## config.mk

```make
export PLATFORM = asap7
export DESIGN_NAME = uart_tx_fifo_flat
export DESIGN_NICKNAME = d
export VERILOG_FILES = /design/src/rtl/uart_pkg.sv /design/src/rtl/uart_tx_fifo_if.sv /design/src/rtl/uart_fifo_mem.sv /design/src/rtl/uart_tx_fifo.sv /design/src/flat_wrapper.sv
export SDC_FILE = /design/constraint.sdc
export NUM_CORES = 1
export LEC_CHECK = 0
export ABC_CLOCK_PERIOD_IN_PS = 780
export BUFFER_PORTS_ARGS = -buffer_cell BUFx2_ASAP7_75t_R
export CORE_ASPECT_RATIO = 1.1
export CORE_MARGIN = 1
export CORE_UTILIZATION = 60
export CORNER = TC
export DETAILED_ROUTE_END_ITERATION = 8
export GPL_TIMING_DRIVEN = 1
export PLACE_DENSITY_LB_ADDON = 0.15
export SYNTH_ARGS = -nofsm -noshare
export SYNTH_HDL_FRONTEND = slang
export SYNTH_SLANG_ARGS = --single-unit
```

## constraint.sdc

```tcl
# times in ps, capacitances in fF
create_clock -name sys_clk -period 780 [get_ports sys_clk]
set_clock_uncertainty 20 [all_clocks]
set_input_delay 156 -clock sys_clk [delete_from_list [all_inputs] [get_ports sys_clk]]
set_output_delay 156 -clock sys_clk [all_outputs]
set_load 5 [all_outputs]
```

## src/rtl/uart_pkg.sv

```systemverilog
// Shared definitions for the UART transmit FIFO slice.
//   drain_state_e : drain FSM states (IDLE, LOAD, WAIT_ACK)
//   BYTE_W_DEF    : default data byte width
//   DEPTH_DEF     : default FIFO depth (power of two, >= 2)
//   clog2()       : pointer width for a given depth
package uart_pkg;

    localparam int BYTE_W_DEF = 8;
    localparam int DEPTH_DEF  = 16;

    typedef enum logic [1:0] {
        IDLE     = 2'd0,
        LOAD     = 2'd1,
        WAIT_ACK = 2'd2
    } drain_state_e;

    function automatic int clog2(input int value);
        int r;
        r = 0;
        while ((1 << r) < value) begin
            r = r + 1;
        end
        return r;
    endfunction

endpackage

```

## src/rtl/uart_tx_fifo_if.sv

```systemverilog
// Bundle of the producer-side and transmitter-side signals of uart_tx_fifo.
//   master : environment (producer + 8N1 transmitter)
//   slave  : the FIFO itself
// Signals: flush, wr_en, wr_data, full, empty, count, ovf,
//          tx_load, tx_data, load_ok.
interface uart_tx_fifo_if
    import uart_pkg::*;
#(
    parameter int BYTE_W = BYTE_W_DEF,
    parameter int DEPTH  = DEPTH_DEF
) ();

    localparam int CW = clog2(DEPTH) + 1;

    logic              flush;
    logic              wr_en;
    logic [BYTE_W-1:0] wr_data;
    logic              full;
    logic              empty;
    logic [CW-1:0]     count;
    logic              ovf;
    logic              tx_load;
    logic [BYTE_W-1:0] tx_data;
    logic              load_ok;

    modport master (
        output flush, wr_en, wr_data, load_ok,
        input  full, empty, count, ovf, tx_load, tx_data
    );

    modport slave (
        input  flush, wr_en, wr_data, load_ok,
        output full, empty, count, ovf, tx_load, tx_data
    );

endinterface

```

## src/rtl/uart_fifo_mem.sv

```systemverilog
// Simple dual-port register array: synchronous write, asynchronous read.
// Contents are deliberately not reset.
//   clk   : write clock
//   we    : write enable
//   waddr : write address
//   wdata : write data
//   raddr : read address
//   rdata : read data (combinational from raddr)
module uart_fifo_mem
    import uart_pkg::*;
#(
    parameter int BYTE_W = BYTE_W_DEF,
    parameter int DEPTH  = DEPTH_DEF
) (
    input  logic                     clk,
    input  logic                     we,
    input  logic [clog2(DEPTH)-1:0]  waddr,
    input  logic [BYTE_W-1:0]        wdata,
    input  logic [clog2(DEPTH)-1:0]  raddr,
    output logic [BYTE_W-1:0]        rdata
);

    logic [BYTE_W-1:0] mem [DEPTH];

    always_ff @(posedge clk) begin
        if (we) begin
            mem[waddr] <= wdata;
        end
    end

    assign rdata = mem[raddr];

endmodule

```

## src/rtl/uart_tx_fifo.sv

```systemverilog
// Byte FIFO feeding an 8N1 transmitter. The producer writes one byte per
// cycle; a drain FSM pops a byte whenever the transmitter reports idle and
// presents it with a single-cycle registered load strobe.
//   sys_clk : clock, all state on the rising edge
//   rst_n   : asynchronous active-low reset
//   bus     : uart_tx_fifo_if.slave (flush, write port, status, tx handshake)
// DEPTH must be a power of two and at least 2; the interface instance must
// carry the same BYTE_W/DEPTH as this module.
//
// state    | meaning
// ---------+-----------------------------------------------------------
// IDLE     | waiting for a queued byte and load_ok = 1
// LOAD     | tx_load high for exactly this cycle, byte on tx_data
// WAIT_ACK | waiting for load_ok = 0 (transmitter took the byte)
module uart_tx_fifo
    import uart_pkg::*;
#(
    parameter int BYTE_W = BYTE_W_DEF,
    parameter int DEPTH  = DEPTH_DEF
) (
    input  logic           sys_clk,
    input  logic           rst_n,
    uart_tx_fifo_if.slave  bus
);

    localparam int AW = clog2(DEPTH);
    localparam int CW = AW + 1;

    drain_state_e      state_q, state_d;
    logic [AW-1:0]     rd_ptr_q, wr_ptr_q;
    logic [CW-1:0]     count_q, count_d;
    logic              ovf_q;
    logic              tx_load_q, load_d;
    logic [BYTE_W-1:0] tx_data_q, rd_data;
    logic              full, empty;
    logic              pop, push, drop;

    assign full  = (count_q == CW'(DEPTH));
    assign empty = (count_q == '0);

    // A write into a full FIFO still lands when the same edge pops, since
    // the slot being vacated is the one wr_ptr points at.
    assign push    = bus.wr_en && !bus.flush && (!full || pop);
    assign drop    = bus.wr_en && !bus.flush && full && !pop;
    assign count_d = count_q + CW'(push) - CW'(pop);

    uart_fifo_mem #(
        .BYTE_W (BYTE_W),
        .DEPTH  (DEPTH)
    ) u_mem (
        .clk   (sys_clk),
        .we    (push),
        .waddr (wr_ptr_q),
        .wdata (bus.wr_data),
        .raddr (rd_ptr_q),
        .rdata (rd_data)
    );

    always_comb begin
        state_d = state_q;
        load_d  = 1'b0;
        pop     = 1'b0;
        unique case (state_q)
            IDLE: begin
                if (!empty && bus.load_ok) begin
                    pop     = 1'b1;
                    load_d  = 1'b1;
                    state_d = LOAD;
                end
            end
            LOAD: begin
                state_d = WAIT_ACK;
            end
            WAIT_ACK: begin
                if (!bus.load_ok) begin
                    state_d = IDLE;
                end
            end
            default: begin
                state_d = IDLE;
            end
        endcase
        if (bus.flush) begin
            state_d = IDLE;
            load_d  = 1'b0;
            pop     = 1'b0;
        end
    end

    always_ff @(posedge sys_clk or negedge rst_n) begin
        if (!rst_n) begin
            state_q   <= IDLE;
            tx_load_q <= 1'b0;
            tx_data_q <= '0;
            rd_ptr_q  <= '0;
            wr_ptr_q  <= '0;
            count_q   <= '0;
            ovf_q     <= 1'b0;
        end else begin
            state_q   <= state_d;
            tx_load_q <= load_d;
            // tx_data is left alone by flush: a byte already presented stays.
            if (pop) begin
                tx_data_q <= rd_data;
            end
            if (bus.flush) begin
                rd_ptr_q <= '0;
                wr_ptr_q <= '0;
                count_q  <= '0;
                ovf_q    <= 1'b0;
            end else begin
                if (push) begin
                    wr_ptr_q <= wr_ptr_q + AW'(1);
                end
                if (pop) begin
                    rd_ptr_q <= rd_ptr_q + AW'(1);
                end
                count_q <= count_d;
                if (drop) begin
                    ovf_q <= 1'b1;
                end
            end
        end
    end

    assign bus.full    = full;
    assign bus.empty   = empty;
    assign bus.count   = count_q;
    assign bus.ovf     = ovf_q;
    assign bus.tx_load = tx_load_q;
    assign bus.tx_data = tx_data_q;

endmodule

```

## src/flat_wrapper.sv

```systemverilog
// flat-port wrapper written by rule: the top's interface ports become plain ports
module uart_tx_fifo_flat import uart_pkg::*;
#(
    parameter int BYTE_W = BYTE_W_DEF,
    parameter int DEPTH  = DEPTH_DEF
)
  (sys_clk, rst_n, bus_flush, bus_wr_en, bus_wr_data, bus_load_ok, bus_full, bus_empty, bus_count, bus_ovf, bus_tx_load, bus_tx_data);
  uart_tx_fifo_if #(.BYTE_W(BYTE_W), .DEPTH(DEPTH)) bus_i ();
  input  logic sys_clk;
  input  logic rst_n;
  input wire logic [$bits(bus_i.flush)-1:0] bus_flush;
  input wire logic [$bits(bus_i.wr_en)-1:0] bus_wr_en;
  input wire logic [$bits(bus_i.wr_data)-1:0] bus_wr_data;
  input wire logic [$bits(bus_i.load_ok)-1:0] bus_load_ok;
  output wire logic [$bits(bus_i.full)-1:0] bus_full;
  output wire logic [$bits(bus_i.empty)-1:0] bus_empty;
  output wire logic [$bits(bus_i.count)-1:0] bus_count;
  output wire logic [$bits(bus_i.ovf)-1:0] bus_ovf;
  output wire logic [$bits(bus_i.tx_load)-1:0] bus_tx_load;
  output wire logic [$bits(bus_i.tx_data)-1:0] bus_tx_data;
  assign bus_i.flush = bus_flush;
  assign bus_i.wr_en = bus_wr_en;
  assign bus_i.wr_data = bus_wr_data;
  assign bus_i.load_ok = bus_load_ok;
  assign bus_full = bus_i.full;
  assign bus_empty = bus_i.empty;
  assign bus_count = bus_i.count;
  assign bus_ovf = bus_i.ovf;
  assign bus_tx_load = bus_i.tx_load;
  assign bus_tx_data = bus_i.tx_data;
  uart_tx_fifo #(.BYTE_W(BYTE_W), .DEPTH(DEPTH)) u_core (.sys_clk(sys_clk), .rst_n(rst_n), .bus(bus_i));
endmodule
```

==> results of run 1 <==
-- layout make-up --
class                           instances  area (sq um)
Fill cell                             897          61.4
Multi-Input combinational cell        524          54.1
Sequential cell                       153          46.8
Clock buffer                           30          4.83
Tap cell                              102          2.97
Timing Repair Buffer                   30          2.26
Inverter                               43          1.92
Tie cell                               25          1.09
Clock inverter                          1        0.0729
-- layout by cell type, fill, tap and decap left out, types with 10 or more instances in the layout --
master       synthesis  layout
AO21x1              54      54
TIEHIx1              1      25
OA21x2             133     133
DFFASRHQNx1         25      25
NAND2x1            149     149
OR3x1               12      12
BUFx10               0      19
BUFx2               34      36
OA211x2             16      16
AO211x2             16      16
AND3x1              10      10
AND2x2              59      59
INVx1               42      41
AO221x1             16      16
DFFHQNx1           128     128
-- through the flow --
stage | utilization, % | hold WS, ps
floorplan | - | 42.7
finish | 65.0 | 44.6
detailed placement | 62.2 | 44.0
CTS | 65.0 | 44.6
global route | 65.0 | 46.6
global placement | 62.2 | 44.2
-- power by group through the flow --
stage | registers (uW) | logic, uW | clock network (uW)
2_1_floorplan | 337 | 256 | 0
3_3_place_gp | 341 | 278 | 0
3_5_place_dp | 342 | 280 | 0
5_1_grt | 339 | 293 | 213
4_1_cts | 336 | 281 | 205
6_report | 336 | 281 | 204
-- layer usage --
layer | share of wire, % | vias to the layer above | global-route usage, %
M5 | 2.1 | 0 | 2.29
M2 | 39 | 3801 | 25.4
M6 | 0 | 0 | 0
M1 | - | 2635 | -
M3 | 50 | 351 | 20.7
M7 | 0 | - | 0
M4 | 8.8 | 34 | 2.61
-- worst max-delay path, cell delays in order (launching register included) --
cell and delay [ps]:
DFFASRHQNx1 81, AND3x1 41, AND3x2 69, BUFx2 45
-- registers in the layout (all words and copies together) (netlist names) --
| name | flops |
|---|---|
| u_core.bus.count | 5 |
| u_core.bus.ovf | 1 |
| u_core.bus.tx_data | 8 |
| u_core.bus.tx_load | 1 |
| u_core.rd_ptr_q | 4 |
| u_core.state_q | 2 |
| u_core.u_mem.mem | 128 |
| u_core.wr_ptr_q | 4 |
-- cells in the mapped netlist --
cell / instances
OR4x1: 6
AO221x1: 16
OR4x2: 1
AO211x2: 16
AND5x2: 1
AND3x1: 10
NOR3x1: 3
AND4x1: 3
BUFx2: 34
AO21x1: 54
XNOR2x1: 1
OA21x2: 133
OR3x1: 12
BUFx4f: 1
INVx1: 42
AND3x2: 1
OA211x2: 16
AND2x2: 59
OR2x2: 5
NOR2x1: 4
OAI22x1: 8
AOI211x1: 1
DFFHQNx1: 128
TIEHIx1: 1
BUFx3: 2
INVx3: 1
XOR2x2: 2
XNOR2x2: 7
AOI21x1: 2
BUFx6f: 19
DFFASRHQNx1: 25
AO21x2: 5
NAND2x1: 149
AOI22x1: 8
FAx1: 1
-- cells by family (layout without fill, tap and decap cells) --
logic type / after synthesis / after routing / share of synthesized area (%)
other: 1 / 25 / 0.0403
AOI/OAI and AO/OA: 259 / 259 / 27.2
xor gates and xnor gates: 10 / 10 / 1.49
and+or+nand+nor: 254 / 254 / 21.0
buffers and inverters: 99 / 104 / 6.87
DFF: 153 / 153 / 43.2
adders and majority gates: 1 / 1 / 0.188
-- final timing paths --
path | start | to | slack [ps] | cells past startpoint
setup reg to reg | u_core.bus.count[2]$_DFF_PN0_ | u_core.bus.count[4]$_DFF_PN0_ | 330 | 9
setup / recovery | u_core.bus.count[2]$_DFF_PN0_ | bus_full | 281 | 3
hold / removal | u_core.u_mem.mem[12][2]$_DFFE_PP_ | u_core.u_mem.mem[12][2]$_DFFE_PP_ | 45 | 2
hold reg to reg | u_core.u_mem.mem[12][2]$_DFFE_PP_ | u_core.u_mem.mem[12][2]$_DFFE_PP_ | 45 | 2
min in group asynchronous | rst_n | u_core.bus.tx_data[3]$_DFFE_PN0P_ | 69 | 1
max in group asynchronous | rst_n | u_core.state_q[0]$_DFFE_PN0P_ | 633 | 1
==> results.sh, run 1 <==
export IMPL_status="completed"
export IMPL_syn_to_final_growth_pct=5.22
export IMPL_rows=51
export IMPL_clockRootBuffer="BUFx4"
export IMPL_htree_levels=4
export IMPL_fin_nets=808
export IMPL_crit_required_ps=604
export IMPL_start_util_pct=61.8
export IMPL_vias=6821
export IMPL_seq_area_frac_synth_pct=43.2
export IMPL_synth_area_leaders="DFFHQNx1 (34%), OA21x2 (13%), NAND2x1 (12%), DFFASRHQNx1 (8.7%), AND2x2 (4.8%)"
export IMPL_grt_max_degree=83
export IMPL_fmax_mhz=2000
export IMPL_finalWeightedCongestion=0.581
export IMPL_netlist_area_sq_um=108
export IMPL_route_m4_wl_um=175
export IMPL_switching_share_pct=31.0
export IMPL_p_switching_uw=255
export IMPL_rsz0062_at_grt="no"
export IMPL_drv_cap=0
export IMPL_relSlewSlack_pct=39.7
export IMPL_report_final_slew_viol_count=0
export IMPL_postLayoutCellArea_sq_um=114
export IMPL_dp_hpwl_mm=1.31
export IMPL_yosys_warnings=1
export IMPL_synth_seq_cells=153
export IMPL_dieArea_sq_um=239
export IMPL_wl_m3_mm=1.00
export IMPL_grt_pass1_wl_mm=3.15
export IMPL_pwr_share_seq_pct=40.9
export IMPL_critPathKind="reg -> out"
export IMPL_cts_clk_slew_worst_paths_ps=15
export IMPL_diodes=0
export IMPL_period_needed_ps=499
export IMPL_postCtsSetupBuffers=0
export IMPL_dpl_worst_slack_ps=265
export IMPL_total_power_uw=821
export IMPL_core_area_sq_um=175
export IMPL_insertion_delay_ps=84
export IMPL_end_kind="output pin"
export IMPL_path_max_fanout=21
export IMPL_setup_tns_ps=0
export IMPL_final_cells=908
export IMPL_setup_viol=0
export IMPL_cts_resized_gates=0
export IMPL_remaining_drc_errors=0
export IMPL_vias_per_cell=7.51
export IMPL_portBuffers=29
export IMPL_first_iter_violations=247
export IMPL_yosys_area_top_type="DFFHQNx1"
export IMPL_cts_tree="built"
export IMPL_first_pass_iters=4
export IMPL_syn_area_per_cell_sq_um=0.140
export IMPL_wl_m2_um=768
export IMPL_arrival_ps=323
export IMPL_place_area_sq_um=109
export IMPL_track_usage_pct=10.4
export IMPL_p_leak_uw=0.0978
export IMPL_grt_ovfl_total=0
export IMPL_fp_dieW_um=14.8
export IMPL_yosysTopAreaCellShare_pct=34.4
export IMPL_p_int_uw=566
export IMPL_ys_types=35
export IMPL_powerDensity_mw_per_mm2=7200
export IMPL_ioPinCount=30
export IMPL_numPlacedInstances=877
export IMPL_numCtsBuffers=17
export IMPL_timing_final_ws_setup_ps=281
export IMPL_finalCritPeriodShare_pct=64.0
export IMPL_drt_total_wl_mm=1.99
export IMPL_hold_viol_final=0
export IMPL_hold_buffers=0
export IMPL_clk_path_buf_depth=2
export IMPL_cp_start_kind="register"
export IMPL_cts_sinks=153
export IMPL_syn_inst=777
export IMPL_wl_per_cell_um=2.19
export IMPL_die_h_um=16.1
export IMPL_worst_pin_slew_ps=193
export IMPL_drive_gt1_share_pct=38.3
export IMPL_clkPwrFrac_pct=24.8
export IMPL_peakVddDrop_mv=2.01
export IMPL_grt_pass1_vias=6121
export IMPL_min_path_type="reg -> reg"
export IMPL_ant_nets=0
export IMPL_power_frac_comb_pct=34.2
Note: power is estimated with default switching activity, not from simulation.
==> inputs of run 2 (changes only) <==
--- a/config.mk
+++ b/config.mk
@@ -5,11 +5,11 @@
 export SDC_FILE = /design/constraint.sdc
 export NUM_CORES = 1
 export LEC_CHECK = 0
-export ABC_CLOCK_PERIOD_IN_PS = 780
+export ABC_CLOCK_PERIOD_IN_PS = 410
 export BUFFER_PORTS_ARGS = -buffer_cell BUFx2_ASAP7_75t_R
 export CORE_ASPECT_RATIO = 1.1
 export CORE_MARGIN = 1
-export CORE_UTILIZATION = 60
+export CORE_UTILIZATION = 56
 export CORNER = TC
 export DETAILED_ROUTE_END_ITERATION = 8
 export GPL_TIMING_DRIVEN = 1
==> constraint.sdc (replaced) <==
# times in ps, capacitances in fF
create_clock -name sys_clk -period 410 [get_ports sys_clk]
set_clock_uncertainty 20 [all_clocks]
set_input_delay 82 -clock sys_clk [delete_from_list [all_inputs] [get_ports sys_clk]]
set_output_delay 82 -clock sys_clk [all_outputs]
set_load 5 [all_outputs]
==> run 2 against run 1 <==
Worst hold slack got worse by 38 ps. Sequential power grew 89%. Register-to-register slack got worse by 300 ps. Non-clock buffer count increased by 11. Global-route usage shrank 0.72 points.
==> results.sh, run 2 (synthesis results as in run 1) <==
export IMPL_status="completed"
export IMPL_end_kind="output pin"
export IMPL_drive_gt1_share_pct=39.2
export IMPL_reg2reg_depth=8
export IMPL_fp_dieW_um=15.3
export IMPL_setup_viol=0
export IMPL_dieArea_sq_um=253
export IMPL_remaining_drc_errors=0
export IMPL_worst_pin_slew_ps=129
export IMPL_first_iter_violations=173
export IMPL_largest_register_ffs=128
export IMPL_core_area_sq_um=189
export IMPL_largest_register="u_core.u_mem.mem"
export IMPL_r2r_start="u_core.bus.count[0]$_DFF_PN0_"
export IMPL_numCtsBuffers=17
export IMPL_wl_m2_um=833
export IMPL_min_path_type="in -> async"
export IMPL_finalWeightedCongestion=0.564
export IMPL_hold_slack_ps=6.68
export IMPL_p_leak_uw=0.100
export IMPL_grt_max_degree=63
export IMPL_vias_per_cell=7.37
export IMPL_r2r_end="u_core.bus.count[2]$_DFF_PN0_"
export IMPL_fin_nets=820
export IMPL_diodes=0
export IMPL_grt_ovfl_total=0
export IMPL_clockRootBuffer="BUFx4"
export IMPL_syn_to_final_growth_pct=6.67
export IMPL_start_util_pct=57.3
export IMPL_postCtsSetupBuffers=0
export IMPL_fmax_mhz=2550
export IMPL_portBuffers=29
export IMPL_cts_clk_slew_worst_paths_ps=15
export IMPL_relSlewSlack_pct=59.6
export IMPL_cp_start_kind="register"
export IMPL_dp_hpwl_mm=1.31
export IMPL_total_power_uw=1600
export IMPL_setup_tns_ps=0
export IMPL_grt_pass1_wl_mm=3.15
export IMPL_rsz0062_at_grt="no"
export IMPL_ioPinCount=30
export IMPL_track_usage_pct=9.71
export IMPL_powerDensity_mw_per_mm2=13800
export IMPL_hold_viol_final=0
export IMPL_ant_nets=0
export IMPL_first_pass_iters=4
export IMPL_clk_path_buf_depth=2
export IMPL_crit_required_ps=308
export IMPL_peakVddDrop_mv=3.42
export IMPL_wl_per_cell_um=2.17
export IMPL_drv_cap=0
export IMPL_period_needed_ps=393
export IMPL_arrival_ps=291
export IMPL_die_h_um=16.6
export IMPL_cts_sinks=153
export IMPL_grt_pass1_vias=6201
export IMPL_cts_tree="built"
export IMPL_wl_m3_um=987
export IMPL_htree_levels=4
export IMPL_drt_total_wl_mm=2.00
export IMPL_mostFrequentLayoutCell="NAND2x1"
export IMPL_route_m4_wl_um=152
export IMPL_rows=53
export IMPL_finalCritPeriodShare_pct=95.8
export IMPL_report_final_slew_viol_count=0
export IMPL_path_max_fanout=11
export IMPL_vias=6813
export IMPL_insertion_delay_ps=85
export IMPL_layout_common_cells="NAND2x1 (149), OA21x2 (133), DFFHQNx1 (128), AND2x2 (59), AO21x1 (54)"
export IMPL_reg2reg_slack_ps=26
export IMPL_critPathKind="reg -> out"
run 2: power by group:
part	internal, uW	leakage, uW	switching [uW]	total, uW
clock	246	0.00732	157	403
combinational	289	0.0607	272	562
sequential	570	0.0322	63.8	634
run 2: how the worst max path moves through the flow:
stage | from | to | slack [ps]
6_report | u_core.bus.count[2]$_DFF_PN0_ | bus_full | 17
4_1_cts | u_core.bus.count[2]$_DFF_PN0_ | bus_full | 7
2_1_floorplan | u_core.bus.count[0]$_DFF_PN0_ | u_core.bus.count[2]$_DFF_PN0_ | 0.2
3_3_place_gp | bus_load_ok | u_core.bus.count[2]$_DFF_PN0_ | 16
3_5_place_dp | bus_load_ok | u_core.bus.count[2]$_DFF_PN0_ | 11
5_1_grt | u_core.bus.count[2]$_DFF_PN0_ | bus_full | 4
run 2: critical path, stage by stage, from the launching register on:
cell	delay, ps
DFFASRHQNx1	62
BUFx3	28
AND3x1	38
AND3x4	44
BUFx3	30
run 2: per-stage QoR:
stage,cells,utilization [%],instance area (sq um),setup slack (ps)
global placement,891,58.2,110,15.5
CTS,923,61.0,116,6.66
finish,924,61.1,116,17.4
floorplan,801,-,109,0.191
detailed placement,891,58.2,110,11.0
global route,924,61.1,116,3.92
run 2: routing by layer:
layer	GRT usage, %	share of wire [%]
M7	0	0
M6	0	0
M5	2.12	1.5
M4	2.34	7.6
M3	19.1	49
M2	23.8	42
run 2: cell type report:
type	count	area (sq um)
repair buffers	41	3.28
tie cells	25	1.09
inverters	43	1.92
clock buffers	31	5.13
flip-flops and latches	153	46.8
well taps	106	3.09
fillers	934	73.7
multi-input cells	525	54.3
run 2: what timing repair did:
item | in CTS | in global routing
endpoints found under the setup margin | 1 | 1
pin swaps | 0 | 1
gates cloned | 0 | 1
gates resized for setup | 1 | 1
hold buffers | 1 | 0
hold endpoints to repair | 25 | 0
==> inputs of run 3 (changes only) <==
--- a/config.mk
+++ b/config.mk
@@ -9,7 +9,7 @@
 export BUFFER_PORTS_ARGS = -buffer_cell BUFx2_ASAP7_75t_R
 export CORE_ASPECT_RATIO = 1.1
 export CORE_MARGIN = 1
-export CORE_UTILIZATION = 56
+export CORE_UTILIZATION = 49
 export CORNER = TC
 export DETAILED_ROUTE_END_ITERATION = 8
 export GPL_TIMING_DRIVEN = 1
==> run 3 against run 2 <==
Final area grew 0.29%. Clock-buffer cell count shrank 7. Setup slack improved by 1.4 ps. Sequential share of layout area fell by 0.12 points. Non-clock buffer count did not move. Largest cell class unchanged. Largest power group unchanged.
==> results.sh, run 3 (synthesis results as in run 1) <==
export IMPL_status="completed"
export IMPL_vias_per_cell=7.46
export IMPL_crit_required_ps=308
export IMPL_period_needed_ps=391
export IMPL_crit_chain="BUFx3 > AND3x1 > AND3x4 > BUFx2"
export IMPL_cts_tree="built"
export IMPL_hold_viol_final=0
export IMPL_rows=57
export IMPL_die_h_um=17.6
export IMPL_core_area_sq_um=218
export IMPL_remaining_drc_errors=0
export IMPL_r2r_start="u_core.bus.count[0]$_DFF_PN0_"
export IMPL_largest_register="u_core.u_mem.mem"
export IMPL_ant_nets=0
export IMPL_layout_common_cells="NAND2x1 (149), OA21x2 (133), DFFHQNx1 (128), AND2x2 (59), AO21x1 (54)"
export IMPL_grt_pass1_wl_mm=3.36
export IMPL_relSlewSlack_pct=41.7
export IMPL_crit_slowest_cell="DFFASRHQNx1"
export IMPL_largest_register_ffs=128
export IMPL_track_usage_pct=9.28
export IMPL_fin_nets=820
export IMPL_final_cells=933
export IMPL_fmax_mhz=2560
export IMPL_drv_cap=0
export IMPL_cts_clk_slew_worst_paths_ps=15
export IMPL_crit_start="u_core.bus.count[2]$_DFF_PN0_"
export IMPL_reg2reg_slack_ps=28
export IMPL_postCtsSetupBuffers=0
export IMPL_diodes=0
export IMPL_crit_family="simple AND/OR/NAND/NOR gates"
export IMPL_drive_gt1_share_pct=39.3
export IMPL_powerDensity_mw_per_mm2=13900
export IMPL_finalWeightedCongestion=0.562
export IMPL_dp_hpwl_mm=1.40
export IMPL_insertion_delay_ps=85
export IMPL_cp_num_buf_inv=2
export IMPL_wl_per_cell_um=2.26
export IMPL_arrival_ps=289
export IMPL_clockRootBuffer="BUFx4"
export IMPL_fp_dieW_um=16.2
export IMPL_setup_tns_ps=0
export IMPL_drt_total_wl_mm=2.11
export IMPL_mostFrequentLayoutCell="NAND2x1"
export IMPL_setup_viol=0
export IMPL_report_final_slew_viol_count=0
export IMPL_ioPinCount=30
export IMPL_start_util_pct=49.8
export IMPL_critPathKind="reg -> out"
export IMPL_vias=6958
export IMPL_slowest_delay_ps=62
export IMPL_grt_ovfl_total=0
export IMPL_clk_path_buf_depth=2
export IMPL_cp_start_kind="register"
export IMPL_end_kind="output pin"
export IMPL_grt_max_degree=51
export IMPL_worst_pin_slew_ps=187
export IMPL_first_pass_iters=4
export IMPL_finalCritPeriodShare_pct=95.4
export IMPL_portBuffers=29
export IMPL_first_iter_violations=142
export IMPL_numCtsBuffers=17
export IMPL_syn_to_final_growth_pct=6.98
export IMPL_peakVddDrop_mv=4.09
export IMPL_numPlacedInstances=899
export IMPL_path_max_fanout=11
export IMPL_rsz0062_at_grt="no"
export IMPL_grt_pass1_vias=6392
export IMPL_dieArea_sq_um=285
export IMPL_min_path_type="in -> async"
export IMPL_p_leak_uw=0.100
export IMPL_htree_levels=4
export IMPL_cts_sinks=153
[run 3: cell count changes in the layout (fill, tap and decap cells not counted), sizes merged]
| cell | change |
|---|---|
| INV | +8 |
| BUF | -7 |
[run 3: final timing paths]
check | depth (start not counted) | end
max | 4 | bus_full
min | 2 | u_core.bus.tx_data[3]$_DFFE_PN0P_
max reg2reg | 8 | u_core.bus.count[2]$_DFF_PN0_
min reg2reg | 2 | u_core.u_mem.mem[10][3]$_DFFE_PP_
max in group asynchronous | 2 | u_core.state_q[1]$_DFFE_PN0P_
min in group sys_clk | 3 | u_core.state_q[1]$_DFFE_PN0P_
[run 3: cell type report]
class	count	area (sq um)
Inverter	43	1.92
Clock buffer	24	4.72
Clock inverter	8	0.642
Fill cell	1111	102
Multi-Input combinational cell	525	54.3
Tie cell	25	1.09
Timing Repair Buffer	41	3.15
Tap cell	114	3.32
Sequential cell	153	46.8
[run 3: power by group]
group	total [uW]	internal, uW	switching (uW)
Combinational	555	286	269
Clock	419	245	174
Sequential	634	570	64.2
[run 3: through the flow]
step           util, %  worst slack, ps  hold slack, ps  area, sq um  power, uW
2_1_floorplan        -            0.191            40.8          109       1130
3_3_place_gp      50.7             16.6            44.2          110       1190
3_5_place_dp      50.7             13.6            44.1          110       1200
4_1_cts           53.2             9.77            9.71          116       1610
5_1_grt           53.3             8.43            5.24          116       1660
6_report          53.3             18.8            9.43          116       1610
[run 3: what timing repair did]
item	CTS	global route
resized for setup	1	0
setup endpoints to repair	1	1
pin swaps	0	1
endpoints found under the hold margin	19	0
hold buffers	1	0
gates cloned	0	1
[run 3: routing by layer]
metal	wire (um)	track usage, %
M2	868	21.9
M3	1060	19.2
M4	157	2.27
M5	28	1.78
M6	0	0
M7	0	0
